$ cat src/rtl/decoder_scan_pkg.sv
// Shared types and helpers for the scanning one-cold decoder.
// Optional blanking between scan steps: BREAK_BEFORE_MAKE_EN.
package decoder_scan_pkg;

    typedef enum logic [1:0] {
        IDLE   = 2'd0,
        DIRECT = 2'd1,
        SCAN   = 2'd2
    } state_t;

    localparam int MAX_SEL_W = 6;

    function automatic int unsigned n_out(
        input int unsigned sel_w
    );
        return 32'd1 << sel_w;
    endfunction

    // Legacy ordering: index 0 lives in the MSB of the output bus.
    function automatic logic [63:0] onecold(
        input int unsigned idx,
        input int unsigned sel_w
    );
        logic [63:0] r;
        r = '1;
        r[6'(n_out(sel_w) - 32'd1 - idx)] = 1'b0;
        return r;
    endfunction

endpackage

$ cat src/rtl/decoder_scan_n_if.sv
// Control/status bundle between a select master and the decoder.
// Optional blanking between scan steps: BREAK_BEFORE_MAKE_EN.
interface decoder_scan_n_if #(
    parameter int SEL_W   = 2,
    parameter int DWELL_W = 8
);

    localparam int N_OUT = 2 ** SEL_W;

    logic               en_n;
    logic               mode;
    logic [SEL_W-1:0]   sel;
    logic [DWELL_W-1:0] dwell;
    logic [N_OUT-1:0]   d_n;
    logic [SEL_W-1:0]   cur_idx;
    logic               wrap;

    modport master (
        output en_n,
        output mode,
        output sel,
        output dwell,
        input  d_n,
        input  cur_idx,
        input  wrap
    );

    modport slave (
        input  en_n,
        input  mode,
        input  sel,
        input  dwell,
        output d_n,
        output cur_idx,
        output wrap
    );

endinterface

$ cat src/rtl/decoder_scan_n_dwell_timer.sv
// Loadable down-counter that times one scan step.
// Optional blanking between scan steps: BREAK_BEFORE_MAKE_EN.
module dwell_timer #(
    parameter int DWELL_W = 8
) (
    input  logic               clk,
    input  logic               rst_n,
    input  logic               clr,
    input  logic               load,
    input  logic               dec,
    input  logic [DWELL_W-1:0] din,
    output logic               zero
);

    logic [DWELL_W-1:0] cnt_q;

    always_ff @(posedge clk or negedge rst_n) begin
        if (!rst_n) begin
            cnt_q <= '0;
        end else if (clr) begin
            cnt_q <= '0;
        end else if (load) begin
            cnt_q <= din;
        end else if (dec && (cnt_q != '0)) begin
            cnt_q <= cnt_q - 1'b1;
        end
    end

    assign zero = (cnt_q == '0);

endmodule

$ cat src/rtl/decoder_scan_n.sv
// Registered SEL_W-to-2^SEL_W one-cold decoder with a scan sequencer.
// Optional blanking between scan steps: BREAK_BEFORE_MAKE_EN.
module decoder_scan_n
    import decoder_scan_pkg::*;
#(
    parameter int SEL_W   = 2,
    parameter int DWELL_W = 8
) (
    input  logic              clk,
    input  logic              rst_n,
    decoder_scan_n_if.slave   bus
);

    localparam int N_OUT = int'(n_out(SEL_W));

    localparam logic [1:0] S_IDLE   = IDLE;
    localparam logic [1:0] S_DIRECT = DIRECT;
    localparam logic [1:0] S_SCAN   = SCAN;

    generate
        if (SEL_W < 1 || SEL_W > MAX_SEL_W) begin : g_bad_sel_w
            $error("decoder_scan_n: SEL_W out of range");
        end
    endgenerate

    function automatic logic [N_OUT-1:0] decode(
        input logic [SEL_W-1:0] i
    );
        logic [63:0] w;
        w = onecold(32'(i), SEL_W);
        return N_OUT'(w);
    endfunction

    logic [1:0]       state_q;
    logic [1:0]       state_d;
    logic [N_OUT-1:0] dn_q;
    logic [N_OUT-1:0] dn_d;
    logic [SEL_W-1:0] idx_q;
    logic [SEL_W-1:0] idx_d;
    logic [SEL_W-1:0] idx_inc;
    logic             wrap_q;
    logic             wrap_d;
    logic             t_clr;
    logic             t_load;
    logic             t_dec;
    logic             t_zero;
`ifdef BREAK_BEFORE_MAKE_EN
    logic             blank_q;
    logic             blank_d;
`endif

    assign idx_inc = idx_q + 1'b1;

    // en_n wins over mode; any non-scan state re-enters scan at index 0.
    always_comb begin
        state_d = state_q;
        dn_d    = dn_q;
        idx_d   = idx_q;
        wrap_d  = 1'b0;
        t_clr   = 1'b0;
        t_load  = 1'b0;
        t_dec   = 1'b0;
`ifdef BREAK_BEFORE_MAKE_EN
        blank_d = blank_q;
`endif
        if (bus.en_n) begin
            state_d = S_IDLE;
            dn_d    = '1;
            idx_d   = '0;
            t_clr   = 1'b1;
`ifdef BREAK_BEFORE_MAKE_EN
            blank_d = 1'b0;
`endif
        end else if (!bus.mode) begin
            state_d = S_DIRECT;
            dn_d    = decode(bus.sel);
            idx_d   = bus.sel;
            t_clr   = 1'b1;
`ifdef BREAK_BEFORE_MAKE_EN
            blank_d = 1'b0;
`endif
        end else if (state_q != S_SCAN) begin
            state_d = S_SCAN;
            dn_d    = decode('0);
            idx_d   = '0;
            t_load  = 1'b1;
`ifdef BREAK_BEFORE_MAKE_EN
            blank_d = 1'b0;
        end else if (blank_q) begin
            // dwell is sampled as the new index becomes visible
            dn_d    = decode(idx_q);
            blank_d = 1'b0;
            t_load  = 1'b1;
        end else if (t_zero) begin
            dn_d    = '1;
            idx_d   = idx_inc;
            wrap_d  = (idx_inc == '0);
            blank_d = 1'b1;
`else
        end else if (t_zero) begin
            dn_d    = decode(idx_inc);
            idx_d   = idx_inc;
            wrap_d  = (idx_inc == '0);
            t_load  = 1'b1;
`endif
        end else begin
            t_dec   = 1'b1;
        end
    end

    always_ff @(posedge clk or negedge rst_n) begin
        if (!rst_n) begin
            state_q <= S_IDLE;
            dn_q    <= '1;
            idx_q   <= '0;
            wrap_q  <= 1'b0;
        end else begin
            state_q <= state_d;
            dn_q    <= dn_d;
            idx_q   <= idx_d;
            wrap_q  <= wrap_d;
        end
    end

`ifdef BREAK_BEFORE_MAKE_EN
    always_ff @(posedge clk or negedge rst_n) begin
        if (!rst_n) begin
            blank_q <= 1'b0;
        end else begin
            blank_q <= blank_d;
        end
    end
`endif

    dwell_timer #(
        .DWELL_W (DWELL_W)
    ) u_timer (
        .clk   (clk),
        .rst_n (rst_n),
        .clr   (t_clr),
        .load  (t_load),
        .dec   (t_dec),
        .din   (bus.dwell),
        .zero  (t_zero)
    );

    assign bus.d_n     = dn_q;
    assign bus.cur_idx = idx_q;
    assign bus.wrap    = wrap_q;

endmodule

$ cat src/flat_wrapper.sv
// flat-port wrapper written by rule: the top's interface ports become plain ports
module decoder_scan_n_flat import decoder_scan_pkg::*;
#(
    parameter int SEL_W   = 2,
    parameter int DWELL_W = 8
)
  (clk, rst_n, bus_en_n, bus_mode, bus_sel, bus_dwell, bus_d_n, bus_cur_idx, bus_wrap);
  decoder_scan_n_if #(.SEL_W(SEL_W), .DWELL_W(DWELL_W)) bus_i ();
  input  logic clk;
  input  logic rst_n;
  input wire logic [$bits(bus_i.en_n)-1:0] bus_en_n;
  input wire logic [$bits(bus_i.mode)-1:0] bus_mode;
  input wire logic [$bits(bus_i.sel)-1:0] bus_sel;
  input wire logic [$bits(bus_i.dwell)-1:0] bus_dwell;
  output wire logic [$bits(bus_i.d_n)-1:0] bus_d_n;
  output wire logic [$bits(bus_i.cur_idx)-1:0] bus_cur_idx;
  output wire logic [$bits(bus_i.wrap)-1:0] bus_wrap;
  assign bus_i.en_n = bus_en_n;
  assign bus_i.mode = bus_mode;
  assign bus_i.sel = bus_sel;
  assign bus_i.dwell = bus_dwell;
  assign bus_d_n = bus_i.d_n;
  assign bus_cur_idx = bus_i.cur_idx;
  assign bus_wrap = bus_i.wrap;
  decoder_scan_n #(.SEL_W(SEL_W), .DWELL_W(DWELL_W)) u_core (.clk(clk), .rst_n(rst_n), .bus(bus_i));
endmodule
$ cat config.mk
export PLATFORM = asap7
export DESIGN_NAME = decoder_scan_n_flat
export DESIGN_NICKNAME = d
export VERILOG_FILES = /design/src/rtl/decoder_scan_pkg.sv /design/src/rtl/decoder_scan_n_if.sv /design/src/rtl/decoder_scan_n_dwell_timer.sv /design/src/rtl/decoder_scan_n.sv /design/src/flat_wrapper.sv
export SDC_FILE = /design/constraint.sdc
export NUM_CORES = 1
export LEC_CHECK = 0
export CORE_MARGIN = 1
export CORE_UTILIZATION = 55
export CORNER = TC
export CTS_BUF_LIST = BUFx8_ASAP7_75t_R
export DETAILED_ROUTE_END_ITERATION = 10
export DONT_BUFFER_PORTS = 1
export GPL_ROUTABILITY_DRIVEN = 0
export PLACE_DENSITY_LB_ADDON = 0.15
export SYNTH_ARGS = -nofsm -noshare
export SYNTH_HDL_FRONTEND = slang
export SYNTH_SLANG_ARGS = --single-unit
$ cat constraint.sdc
# times in ps, capacitances in fF
create_clock -name clk -period 240 [get_ports clk]
set_input_delay 24 -clock clk [delete_from_list [all_inputs] [get_ports clk]]
set_output_delay 24 -clock clk [all_outputs]
set_load 5 [all_outputs]
# --- Yosys cells after proc, flatten, opt, wreduce, memory -nomap -nowiden ---
# Cells that the tools add are included.
op_classes:
  mux: 32
  magnitude_cmp: 4
  n_bitwise: 2
  addsub: 4
  reduce_logical: 7
  n_eq_ne: 3
op_table:
  columns: ["cell", "count"]
  rows:
  - ["8-bit two-way mux", 3]
  - ["1-bit two-way mux", 16]
  - ["4-bit two-way mux", 4]
  - ["6-bit by 7-bit less-than comparator with 1-bit output, second input constant", 2]
  - ["2-bit two-way mux", 7]
  - ["1-bit demux with 6-bit select", 2]
  - ["6-bit by 1-bit >= comparator with 1-bit output, second input constant", 2]
  - ["8-bit logical NOT", 1]
  - ["4-bit inverter", 2]
  - ["8-bit nonzero test", 1]
  - ["8-bit by 1-bit subtractor with 8-bit output, second input constant", 1]
  - ["2-bit by 2-bit subtractor with 3-bit output, first input constant", 2]
  - ["4-bit by 2-bit inequality test with 1-bit output, second input constant", 1]
  - ["1-bit logical AND", 3]
  - ["3-bit by 2-bit inequality test with 1-bit output, second input constant", 1]
  - ["3-bit nonzero test", 1]
  - ["2-bit by 1-bit adder with 2-bit output, second input constant", 1]
  - ["2-bit logical NOT", 1]
  - ["2-bit inequality test, second input constant", 1]
word_totals:
  wordCells: 57
  out_inout_bits: 7
  register_bits: 17
  input_bits: 14

# --- Depth between registers and ports, before layout ---
# Gate-level depths: netlist (run 1).
depth:
  word_depth: 11
  depth_mapped: 6
  ltp_nobuf: 5

# --- By module ---
# Synthesis (run 1) repeated with hierarchy kept, for this count alone.
unflattened:
  cells_unflattened: 123
  hier_area_um2: 16.023
by_module_without_submodules:
  columns: ["module", "n_inst", "seq_area_each_um2", "area_each_um2", "cells_each"]
  rows:
  - ["dwell_timer", 1, 3.033, 8.617, 68]
  - ["decoder_scan_n", 1, 3.412, 7.407, 55]

# --- Worst setup path after synthesis (run 1) ---
# No wires, ideal clock.
synth_path:
  path_type: "register to register"
  from: "register u_core.u_timer.cnt_q[0]"
  to: "register u_core.idx_q[1] (netlist: u_core.bus.cur_idx[1])"
  arrival_ps: 226.7
  path_buffers: 2
  setup_ps: 26.9
  setup_slack_ps: -13.7
  period_less_slack_ps: 253.7
  path_stages_with_launch: 7
  required_ps: 213.1
  path_cell_list: "DFFASRHQNx1 -> AND5x2 -> AND4x1 -> BUFx6f -> NOR2x2 -> BUFx12f -> OAI22x1"
synth_between:
  elab_chain_cells: 2
synth_lines:
  columns: ["item", "line", "source"]
  rows:
  - ["from (decl)", "decoder_scan_n_dwell_timer.sv:15", "logic [DWELL_W-1:0] cnt_q;"]
  - ["from (signal assigned)", "decoder_scan_n_dwell_timer.sv:23", "cnt_q <= din;"]
  - ["from (signal assigned)", "decoder_scan_n_dwell_timer.sv:25", "cnt_q <= cnt_q - 1'b1;"]
  - ["8-bit logical NOT", "decoder_scan_n_dwell_timer.sv:29", "assign zero = (cnt_q == '0);"]
  - ["4-bit by 2-bit inequality test with 1-bit output (no line)", null, null]
  - ["to (signal assigned)", "decoder_scan_n.sv:120", "idx_q <= idx_d;"]
  - ["to (decl)", "decoder_scan_n.sv:38", "logic [SEL_W-1:0] idx_q;"]
# No other way between the ends.
# A chain may end at the register's enable or synchronous reset.

# --- Final worst setup path (run 1) ---
layout_path:
  from: "register u_core.u_timer.cnt_q[3]"
  to: "register u_core.u_timer.cnt_q[1]"
layout_between:
  elab_chain_cells: 7
  word_cells_on_any_way: 14
  cone_classes: "mux (10); reduce/logical (4)"
layout_lines:
  columns: ["item", "line", "source"]
  rows:
  - ["8-bit logical NOT", "decoder_scan_n_dwell_timer.sv:29", null]
  - ["1-bit two-way mux", "decoder_scan_n.sv:100", "end else if (t_zero) begin"]
  - ["1-bit two-way mux", "decoder_scan_n.sv:82", "end else if (state_q != S_SCAN) begin"]
  - ["1-bit two-way mux", "decoder_scan_n.sv:74", "end else if (!bus.mode) begin"]
  - ["1-bit two-way mux", "decoder_scan_n.sv:66", "if (bus.en_n) begin"]
  - ["8-bit two-way mux / 1-bit logical AND (equally long branches)", "decoder_scan_n_dwell_timer.sv:22, decoder_scan_n_dwell_timer.sv:24", null]
  - ["8-bit two-way mux / 3-bit nonzero test (equally long branches)", null, null]
# Several ways; a longest one is shown, not always the timed one.

==> results of run 1 <==
## where the power goes
part,switching [mW],internal [mW],leakage [nW]
Combinational,0.0263,0.0278,9.05
Clock,0.0276,0.0432,0.742
Sequential,0.00339,0.0642,2.78
## cell usage in the layout, fill, tap and decap left out, types with 3 or more instances in the layout
master	instances
OR3x1	6
BUFx3	13
TIEHIx1	17
AOI21x1	3
BUFx2	16
INVx1	15
DFFASRHQNx1	17
AO21x1	3
OAI21x1	4
NAND2x1	3
BUFx8	3
AO22x2	7
XNOR2x2	3
## repair_timing
action                                  CTS  global route
endpoints found under the setup margin    2             2
pin swaps                                 0             1
resized for setup                         1             2
hold buffers                             17             0
setup buffers                             0             1
endpoints found under the hold margin    31             0
## worst max-delay path, delay by kind of cell (launching register included)
kind | cells | cell delay (ps)
and+or+nand+nor | 2 | 93
AOI/OAI and AO/OA | 2 | 64
DFF | 1 | 62
## cell families after synthesis
logic type / after synthesis
AOI/OAI and AO/OA: 26
xor gates and xnor gates: 4
buffers and inverters: 16
DFF: 17
other: 1
and+or+nand+nor: 21
## flip-flops by register name (all words and copies together), names as in the netlist
name and count:
u_core.bus.cur_idx 2, u_core.u_timer.cnt_q 8, u_core.bus.d_n 4, u_core.state_q 2, u_core.bus.wrap 1
## worst paths after layout
| path | startpoint | to | slack (ps) | cells past startpoint |
|---|---|---|---|---|
| setup reg to reg | u_core.u_timer.cnt_q[3] | u_core.u_timer.cnt_q[1] | 4 | 4 |
| hold / removal | bus_dwell[3] | u_core.u_timer.cnt_q[3] | 0.8 | 2 |
| setup / recovery | u_core.u_timer.cnt_q[3] | u_core.u_timer.cnt_q[1] | 4 | 4 |
| min in group asynchronous | rst_n | u_core.bus.cur_idx[1] | 4 | 2 |
| max in group asynchronous | rst_n | u_core.bus.d_n[3] | 192 | 2 |
| hold reg to reg | u_core.bus.cur_idx[1] | u_core.bus.cur_idx[1] | 68 | 1 |
## final cells by class
| cell class | instances | area [µm²] |
|---|---|---|
| timing repair buffer | 30 | 2.449 |
| multi-input combinational | 51 | 6.124 |
| clock inverter | 1 | 0.04374 |
| tie | 17 | 0.7436 |
| inverter | 14 | 0.6124 |
| fill | 122 | 5.890 |
| clock buffer | 3 | 0.5249 |
| sequential | 17 | 6.444 |
| tap | 36 | 1.050 |
## metrics by stage
step                setup TNS [ps]  setup slack, ps
global route                -1.698           -1.177
floorplan                   -83.31           -10.65
finish                           0            4.353
global placement                 0            3.212
CTS                              0            3.947
detailed placement          -3.106           -1.068
## per-layer routing
metal | vias to the layer above | GRT usage, %
M7 | - | 0
M6 | 0 | 0
M5 | 0 | 3.478
M4 | 15 | 2.381
M3 | 67 | 12.85
M2 | 543 | 15.00
M1 | 386 | -
==> summary.md, run 1 <==
| Metric | Value |
|---|---|
| I/O Buffers | 0 |
| CTS tree | built |
| Max-cap violations | 0 |
| Status | completed |
| Slowest CP cell | DFFASRHQNx1 |
| Req. time, crit path | 268 ps |
| Avg Inst Size Synth | 0.1602 µm² |
| Post-route ant nets | 0 |
| Hold WC Path Type | in -> reg |
| Setup crit end kind | register |
| Detail Placement HPWL | 181.4 µm |
| Area contributors post-synth | DFFASRHQNx1, AO22x2, INVx1, OR3x1, XNOR2x2 |
| Total CTS buffers | 3 |
| First-pass DRT Iterations | 2 |
| I/O pin count | 21 |
| Vert. Die Dim | 6.975 µm |
| Synth Instances | 85 |
| Hold WS | 0.7822 ps |
| VDD IR max | 7.441 mV |
| Worst Max-Slew Pin Slew | 79.23 ps |
| Leak | 12.58 nW |
| #FFs+latches synth | 17 |
| Post-route cell area | 17.99 µm² |
| Setup Viol. Count Final | 0 |
| Yosys warnings | 1 |
| Compound-Gate Fraction of Synth Area | 23.98% |
| Top Layer Used | M5 |
| Worst Skew | 2.183 ps |
| GRT Total Usage | 6.828% |
| Main combinational cell family by area after synthesis | compound AO/OA/AOI/OAI gates |
| Crit-path cells | AND5x2 -> AND4x2 -> OA21x2 -> AO22x2 |
| Crit share post-route | 98.19% |
| Slew margin rel. | 75.24% |
| Clk sinks | 17 |
| M3 WL | 120 µm |
| Clock transition at path regs | 14 ps |
| Register area share after synthesis | 47.32% |
| Power per Cell Area | 10710 nW/µm² |
| Synth area leader | DFFASRHQNx1 |
| Non-Filler Instances | 169 |
| Placed inst area | 16.01 µm² |
| Post-synth cell types | 28 |
| Final core utilization | 75.34% |
| RSZ-0062 raised after global routing | yes |
| CP Class | reg -> reg |
| Most frequent cell after synthesis | DFFASRHQNx1 |
| Xor/xnor share of the synthesized area | 4.711% |
| Core Box Area | 23.88 µm² |
| Adder-cell share of the synthesized area | 0% |
| CP max stage delay | 62 ps |
| Starting DRT DRC Count | 12 |
| Drt total wl | 254 µm |
| Maximum buffer depth of the clock tree | 2 |
| CP startpoint kind | register |
| Grt total ovfl | 0 |
| Cells after DPL | 147 |
| Die area | 48.65 µm² |
| Final Hold Fails | 0 |
| Vias per cell | 5.982 |
| Final min period | 235.6 ps |
| N_diodes | 0 |
| Vias in the first global route | 992 |
| Max-slew violation count | 0 |
| Drt wl/cell | 1.503 µm |
| Post-synthesis simple-gate area fraction | 16.17% |
| Synthesized area | 13.62 µm² |
| Detailed-route via count | 1011 |
| FMAX | 4244 MHz |
| Clock root buffer | BUFx8 |
| Top cells by count, synth | DFFASRHQNx1, INVx1, AO22x2 |
| Largest net degree at the start of global routing | 18 |
| Fin nets | 148 |
| Worst-Skew Late Latency | 45 ps |
| Layout area overhead | 32.12% |
| Share of cells above drive strength 1 | 42.11% |
| Die width | 6.975 µm |
| First-pass GRT wire length | 434 µm |
| CP arrival | 263 ps |
| Site Rows | 18 |
| WL M2 | 92 µm |
| WL M4 | 24 µm |
| Critical path peak fanout | 7 |
| Initial core utilization | 57.02% |
| Power, Total | 0.1926 mW |
| Synth top area share | 47.32% |
| Top FF cell, synth | DFFASRHQNx1 |
| Post-route DRC | 0 |
| H-tree depth | 1 |
| Asr flop ratio synth | 100.0% |
Note: power is estimated with default switching activity, not from simulation.
==> inputs of run 2 (changes only) <==
--- a/config.mk
+++ b/config.mk
@@ -8,7 +8,6 @@
 export CORE_MARGIN = 1
 export CORE_UTILIZATION = 55
 export CORNER = TC
-export CTS_BUF_LIST = BUFx8_ASAP7_75t_R
 export DETAILED_ROUTE_END_ITERATION = 10
 export DONT_BUFFER_PORTS = 1
 export GPL_ROUTABILITY_DRIVEN = 0
==> summary.md, run 2 (synthesis results as in run 1) <==
| Metric | Value |
|---|---|
| Status | completed (unchanged) |
| Critical path peak fanout | 7 (unchanged) |
| Die width | 6.975 µm (unchanged) |
| Reg2reg path depth | 4 (unchanged) |
| Hold Crit Depth | 2 (unchanged) |
| Site Rows | 18 (unchanged) |
| R2R Setup Slk | 0.5 ps (was 4 ps) |
| Drt total wl | 271 µm (was 254 µm) |
| CP arrival | 271 ps (was 263 ps) |
| CP Class | reg -> reg (unchanged) |
| Commonest non-fill, non-tap cell in the layout | BUFx2 |
| Fin nets | 159 (was 148) |
| Seq. cell area | 6.444 µm² (unchanged) |
| Crit share post-route | 99.78% (was 98.19%) |
| Slew margin rel. | 78.83% (was 75.24%) |
| Req. time, crit path | 271 ps (was 268 ps) |
| Post-route DRC | 0 (unchanged) |
| R2r endpoint | u_core.u_timer.cnt_q[0] (was u_core.u_timer.cnt_q[1]) |
| Starting DRT DRC Count | 33 (was 12) |
| Vias per cell | 5.894 (was 5.982) |
| FMAX | 4176 MHz (was 4244 MHz) |
| I/O pin count | 21 (unchanged) |
| Max-slew violation count | 0 (unchanged) |
| CTS tree | built (unchanged) |
| Clock transition at path regs | 29 ps (was 14 ps) |
| I/O Buffers | 0 (unchanged) |
| Die area | 48.65 µm² (unchanged) |
| N_diodes | 0 (unchanged) |
| Drt wl/cell | 1.506 µm (was 1.503 µm) |
| Worst-Skew Late Latency | 45 ps (about the same) |
| Most frequent cells in the layout | BUFx2, DFFASRHQNx1, TIEHIx1 (was DFFASRHQNx1, TIEHIx1, BUFx2) |
| Total CTS buffers | 3 (unchanged) |
| Detail Placement HPWL | 181.4 µm (unchanged) |
| GRT Total Usage | 7.053% (was 6.828%) |
| Worst Max-Slew Pin Slew | 67.75 ps (was 79.23 ps) |
| Leak | 12.82 nW (was 12.58 nW) |
| Setup TNS | 0 ps (unchanged) |
| Maximum buffer depth of the clock tree | 2 (unchanged) |
| Detailed-route via count | 1061 (was 1011) |
| Grt total ovfl | 0 (unchanged) |
| Hold Path Sink | u_core.bus.d_n[3] (was u_core.u_timer.cnt_q[3]) |
| Largest net degree at the start of global routing | 15 (was 18) |
| Final min period | 239.5 ps (was 235.6 ps) |
| Most flops, register | u_core.u_timer.cnt_q (unchanged) |
| Setup Viol. Count Final | 0 (unchanged) |
| Worst r2r src | u_core.u_timer.cnt_q[0] (was u_core.u_timer.cnt_q[3]) |
| CP startpoint kind | register (unchanged) |
| Hold WC Path Type | in -> reg (unchanged) |
| Min-delay src | bus_sel[1] (was bus_dwell[3]) |
| Share of cells above drive strength 1 | 47.22% (was 42.11%) |
| Power, Total | 0.1680 mW (was 0.1926 mW) |
| Clk sinks | 17 (unchanged) |
| First-pass GRT wire length | 450 µm (was 434 µm) |
| VDD IR max | 4.388 mV (was 7.441 mV) |
| Clock root buffer | BUFx2 (was BUFx8) |
| Worst Skew | 4.321 ps (was 2.183 ps) |
| Vias in the first global route | 1047 (was 992) |
| Core Box Area | 23.88 µm² (unchanged) |
| RSZ-0062 raised after global routing | yes (unchanged) |
| Final Hold Fails | 0 (unchanged) |
| H-tree depth | 1 (unchanged) |
| Initial core utilization | 57.02% (unchanged) |
| Power per Cell Area | 9078 nW/µm² (was 10710 nW/µm²) |
| Number of flip-flops under the largest register name | 8 (unchanged) |
| First-pass DRT Iterations | 3 (was 2) |
| Multi-input logic area | 6.124 µm² (unchanged) |
| Max-cap violations | 0 (unchanged) |
| Post-route ant nets | 0 (unchanged) |
| # fillers | 118 (was 122) |
| Vert. Die Dim | 6.975 µm (unchanged) |
| Layout area overhead | 35.86% (was 32.12%) |
| Setup crit end kind | register (unchanged) |
[run 2: cell types whose count changed in the layout (fill, tap and decap cells not counted)]
| cell | change |
|---|---|
| BUFx8 | -3 |
| BUFx2 | +16 |
| INVx1 | -1 |
| BUFx3 | -1 |
[run 2: worst max path at each step]
stage | end | slack, ps | start | cells after the start
2_1_floorplan | u_core.bus.cur_idx[1] | -11 | u_core.u_timer.cnt_q[1] | 6
3_3_place_gp | u_core.bus.cur_idx[0] | 3 | u_core.u_timer.cnt_q[3] | 5
3_5_place_dp | u_core.bus.cur_idx[0] | -1 | u_core.u_timer.cnt_q[3] | 5
4_1_cts | u_core.bus.cur_idx[0] | 1 | u_core.u_timer.cnt_q[3] | 5
5_1_grt | u_core.u_timer.cnt_q[0] | -4 | u_core.u_timer.cnt_q[0] | 4
6_report | u_core.u_timer.cnt_q[0] | 0.5 | u_core.u_timer.cnt_q[0] | 4
[run 2: critical path, cell delays in order, from the launching register on]
cell and delay (ps):
DFFASRHQNx1 67, AND5x2 45, AND4x2 49, OA21x2 38
AO22x2 26
[run 2: timing repair]
item	CTS	global route
hold buffers	26	3
hold endpoints to repair	33	3
gates cloned	0	0
setup buffers	0	1
gates resized for setup	1	1
endpoints found under the setup margin	9	5
pin swaps	0	3
[run 2: power breakdown]
part | total (mW) | internal (mW) | leakage [nW] | switching, mW
combinational | 0.0575 | 0.0299 | 9.76 | 0.0276
sequential | 0.0670 | 0.0636 | 2.78 | 0.00340
clock | 0.0435 | 0.0170 | 0.273 | 0.0265
total | 0.168 | 0.110 | 12.8 | 0.0575
[run 2: through the flow]
stage	area (µm²)	util, %	setup WS [ps]	cells	hold WS [ps]
after floorplan	14.32	-	-10.65	101	-2.668
final	18.50	77.47	0.5301	180	6.274
after global placement	16.01	67.03	3.212	147	-0.7566
after CTS	18.21	76.25	0.9795	177	0.6028
after detailed placement	16.01	67.03	-1.068	147	-0.6190
after global routing	18.50	77.47	-4.489	180	5.409
[run 2: final cells by class]
class | instances | share of cell area (%)
clock buffers | 4 | 1.576
inverters | 14 | 3.310
multi-input cells | 51 | 33.10
flip-flops and latches | 17 | 34.83
well taps | 36 | 5.674
tie cells | 17 | 4.019
repair buffers | 41 | 17.49
[run 2: per-layer routing]
metal	GRT usage [%]	vias up	wire [µm]
M7	0	-	0
M6	0	0	0
M5	2.783	0	12
M4	2.551	14	33
M3	13.62	84	131
M2	15.73	555	92
M1	-	408	-
==> inputs of run 3 (changes only) <==
==> constraint.sdc (replaced) <==
# times in ps, capacitances in fF
create_clock -name clk -period 240 [get_ports clk]
set_input_delay 24 -clock clk [delete_from_list [all_inputs] [get_ports clk]]
set_output_delay 24 -clock clk [all_outputs]
set_load 0.5 [all_outputs]
==> summary.md, run 3 (synthesis results as in run 1) <==
| Metric | Value |
|---|---|
| Final min period | 240.6 ps (was 239.5 ps) |
| Crit-path cells | AND5x2 -> AND4x2 -> BUFx4f -> OR3x1 -> OA21x2 (was AND5x2 -> AND4x2 -> OA21x2 -> AO22x2) |
| Worst r2r src | u_core.u_timer.cnt_q[0] (unchanged) |
| FMAX | 4157 MHz (was 4176 MHz) |
| Post-CTS Setup Inserts | 0 (unchanged) |
| Status | finished with violations (was completed) |
| Power, Total | 0.1612 mW (was 0.1680 mW) |
| Maximum buffer depth of the clock tree | 2 (unchanged) |
| Final core utilization | 75.95% (was 77.47%) |
| Number of cells on the critical path | 5 (was 4) |
| Site Rows | 18 (unchanged) |
| Die width | 6.975 µm (unchanged) |
| Post-route DRC | 0 (unchanged) |
| Sequential power share | 41.6% (was 39.9%) |
| Crit share post-route | 100.2% (was 99.78%) |
| Commonest non-fill, non-tap cell in the layout | BUFx2 (unchanged) |
| Critical path peak fanout | 6 (was 7) |
| Vert. Die Dim | 6.975 µm (unchanged) |
| Post-route ant nets | 0 (unchanged) |
| Worst path buffer plus inverter count | 1 (was 0) |
| Req. time, crit path | 268 ps (was 271 ps) |
| Sw Ratio | 32.61% (was 34.23%) |
| Drt wl/cell | 1.597 µm (was 1.506 µm) |
| Comb pwr share | 32.3% (was 34.2%) |
| Worst Slack Setup Final | -0.5666 ps (was 0.5301 ps) |
| Initial core utilization | 57.02% (unchanged) |
| Number of flip-flops under the largest register name | 8 (unchanged) |
| CP Class | reg -> reg (unchanged) |
| Worst Max-Slew Pin Slew | 68.39 ps (was 67.75 ps) |
| First-pass GRT wire length | 488 µm (was 450 µm) |
| Slowest CP cell | DFFASRHQNx1 (unchanged) |
| CP startpoint kind | register (unchanged) |
| Largest net degree at the start of global routing | 15 (unchanged) |
| Int Pwr | 0.1086 mW (was 0.1105 mW) |
| Hold WC Path Type | in -> reg (unchanged) |
| Drt total wl | 281 µm (was 271 µm) |
| Setup crit end kind | register (unchanged) |
| Clock Power Share | 26.2% (was 25.9%) |
| Final Hold Fails | 0 (unchanged) |
| Grt total ovfl | 0 (unchanged) |
| Reg2reg path depth | 5 (was 4) |
| Top Family by Delay on Critical Path | simple AND/OR/NAND/NOR gates (unchanged) |
| Total CTS buffers | 3 (unchanged) |
| N_diodes | 0 (unchanged) |
| CP max stage delay | 67 ps (about the same) |
| Share of cells above drive strength 1 | 45.71% (was 47.22%) |
| RSZ-0062 raised after global routing | yes (unchanged) |
| Worst Skew | 3.144 ps (was 4.321 ps) |
| Failing checks | setup timing |
| First-pass DRT Iterations | 2 (was 3) |
| Max-cap violations | 0 (unchanged) |
| GRT Total Usage | 7.753% (was 7.053%) |
| Hold WS | 6.698 ps (was 6.274 ps) |
| Setup Viol. Count Final | 1 (was 0) |
| VDD IR max | 5.139 mV (was 4.388 mV) |
| Sw Pwr | 0.05255 mW (was 0.05749 mW) |
| Power per Cell Area | 8886 nW/µm² (was 9078 nW/µm²) |
| Worst setup endpoint | u_core.bus.cur_idx[0] (was u_core.u_timer.cnt_q[0]) |
| Core Box Area | 23.88 µm² (unchanged) |
| I/O Buffers | 0 (unchanged) |
| Vias in the first global route | 1069 (was 1047) |
| I/O pin count | 21 (unchanged) |
| Clock transition at path regs | 29 ps (about the same) |
| Detailed-route via count | 1061 (unchanged) |
| Worst setup path start | u_core.u_timer.cnt_q[0] (unchanged) |
| Most flops, register | u_core.u_timer.cnt_q (unchanged) |
| Worst-Skew Late Latency | 44 ps (was 45 ps) |
| Leak | 12.18 nW (was 12.82 nW) |
| Max-slew violation count | 0 (unchanged) |
| Clk sinks | 17 (unchanged) |
| Clock root buffer | BUFx2 (unchanged) |
| Detail Placement HPWL | 182.5 µm (was 181.4 µm) |
| CP arrival | 268 ps (was 271 ps) |
| Slew margin rel. | 78.63% (was 78.83%) |
| Most frequent cells in the layout | BUFx2, DFFASRHQNx1, TIEHIx1 (unchanged) |
| R2R Setup Slk | -0.6 ps (was 0.5 ps) |
| Starting DRT DRC Count | 9 (was 33) |
| Fin nets | 155 (was 159) |
| H-tree depth | 1 (unchanged) |
| Vias per cell | 6.028 (was 5.894) |
| Layout area overhead | 33.19% (was 35.86%) |
| CTS tree | built (unchanged) |
| Die area | 48.65 µm² (unchanged) |
| R2r endpoint | u_core.bus.cur_idx[0] (was u_core.u_timer.cnt_q[0]) |
run 3: worst min path at each step:
stage	start	end	slack (ps)	depth (start not counted)
after floorplan	rst_n	u_core.bus.d_n[0]	-3	0
after global placement	rst_n	u_core.bus.d_n[3]	-0.7	0
after detailed placement	rst_n	u_core.bus.d_n[2]	-0.7	0
after CTS	bus_sel[1]	u_core.bus.d_n[3]	6	2
after global routing	bus_sel[1]	u_core.bus.d_n[3]	5	2
final	bus_sel[1]	u_core.bus.d_n[3]	7	2
run 3: metrics by stage:
step | setup slack (ps) | cells | TNS (ps) | instance area, µm²
after detailed placement | -0.8179 | 145 | -0.8179 | 15.83
after global routing | -2.904 | 176 | -14.48 | 18.14
after global placement | 2.941 | 145 | 0 | 15.83
after floorplan | -10.65 | 101 | -82.77 | 14.32
after CTS | 0.1371 | 176 | 0 | 18.11
final | -0.5666 | 176 | -0.5666 | 18.14
run 3: power groups by stage:
stage,Sequential [mW],Combinational (mW),Clock [mW]
final,0.0670,0.0520,0.0421
after CTS,0.0669,0.0508,0.0433
after floorplan,0.0697,0.0330,0
after global routing,0.0673,0.0544,0.0458
after detailed placement,0.0689,0.0407,0
after global placement,0.0688,0.0402,0
run 3: routing by layer:
layer	vias to the layer above	GRT usage [%]	wire, µm
M1	400	-	-
M2	578	15.60	94
M3	67	16.44	145
M4	16	2.806	28
M5	0	2.957	13
M6	0	0	0
M7	-	0	0
run 3: worst register-to-register path, delay by kind of cell (launching register included):
kind | cells | stage delay [ps]
and+or+nand+nor | 3 | 110
AOI/OAI and AO/OA | 1 | 21
buffers and inverters | 1 | 27
DFF | 1 | 67
run 3: final cells by class:
cell class / count / area, µm²
multi-input cells: 51 / 6.124
fillers: 128 / 5.745
flip-flops and latches: 17 / 6.444
inverters: 14 / 0.6124
tie cells: 17 / 0.7436
repair buffers: 37 / 2.872
well taps: 36 / 1.050
clock buffers: 4 / 0.2916
run 3: what timing repair did:
item	CTS	global route
pin swaps	0	1
gates cloned	0	0
hold buffers	27	1
resized for setup	1	1
hold endpoints to repair	32	1
setup endpoints to repair	4	2
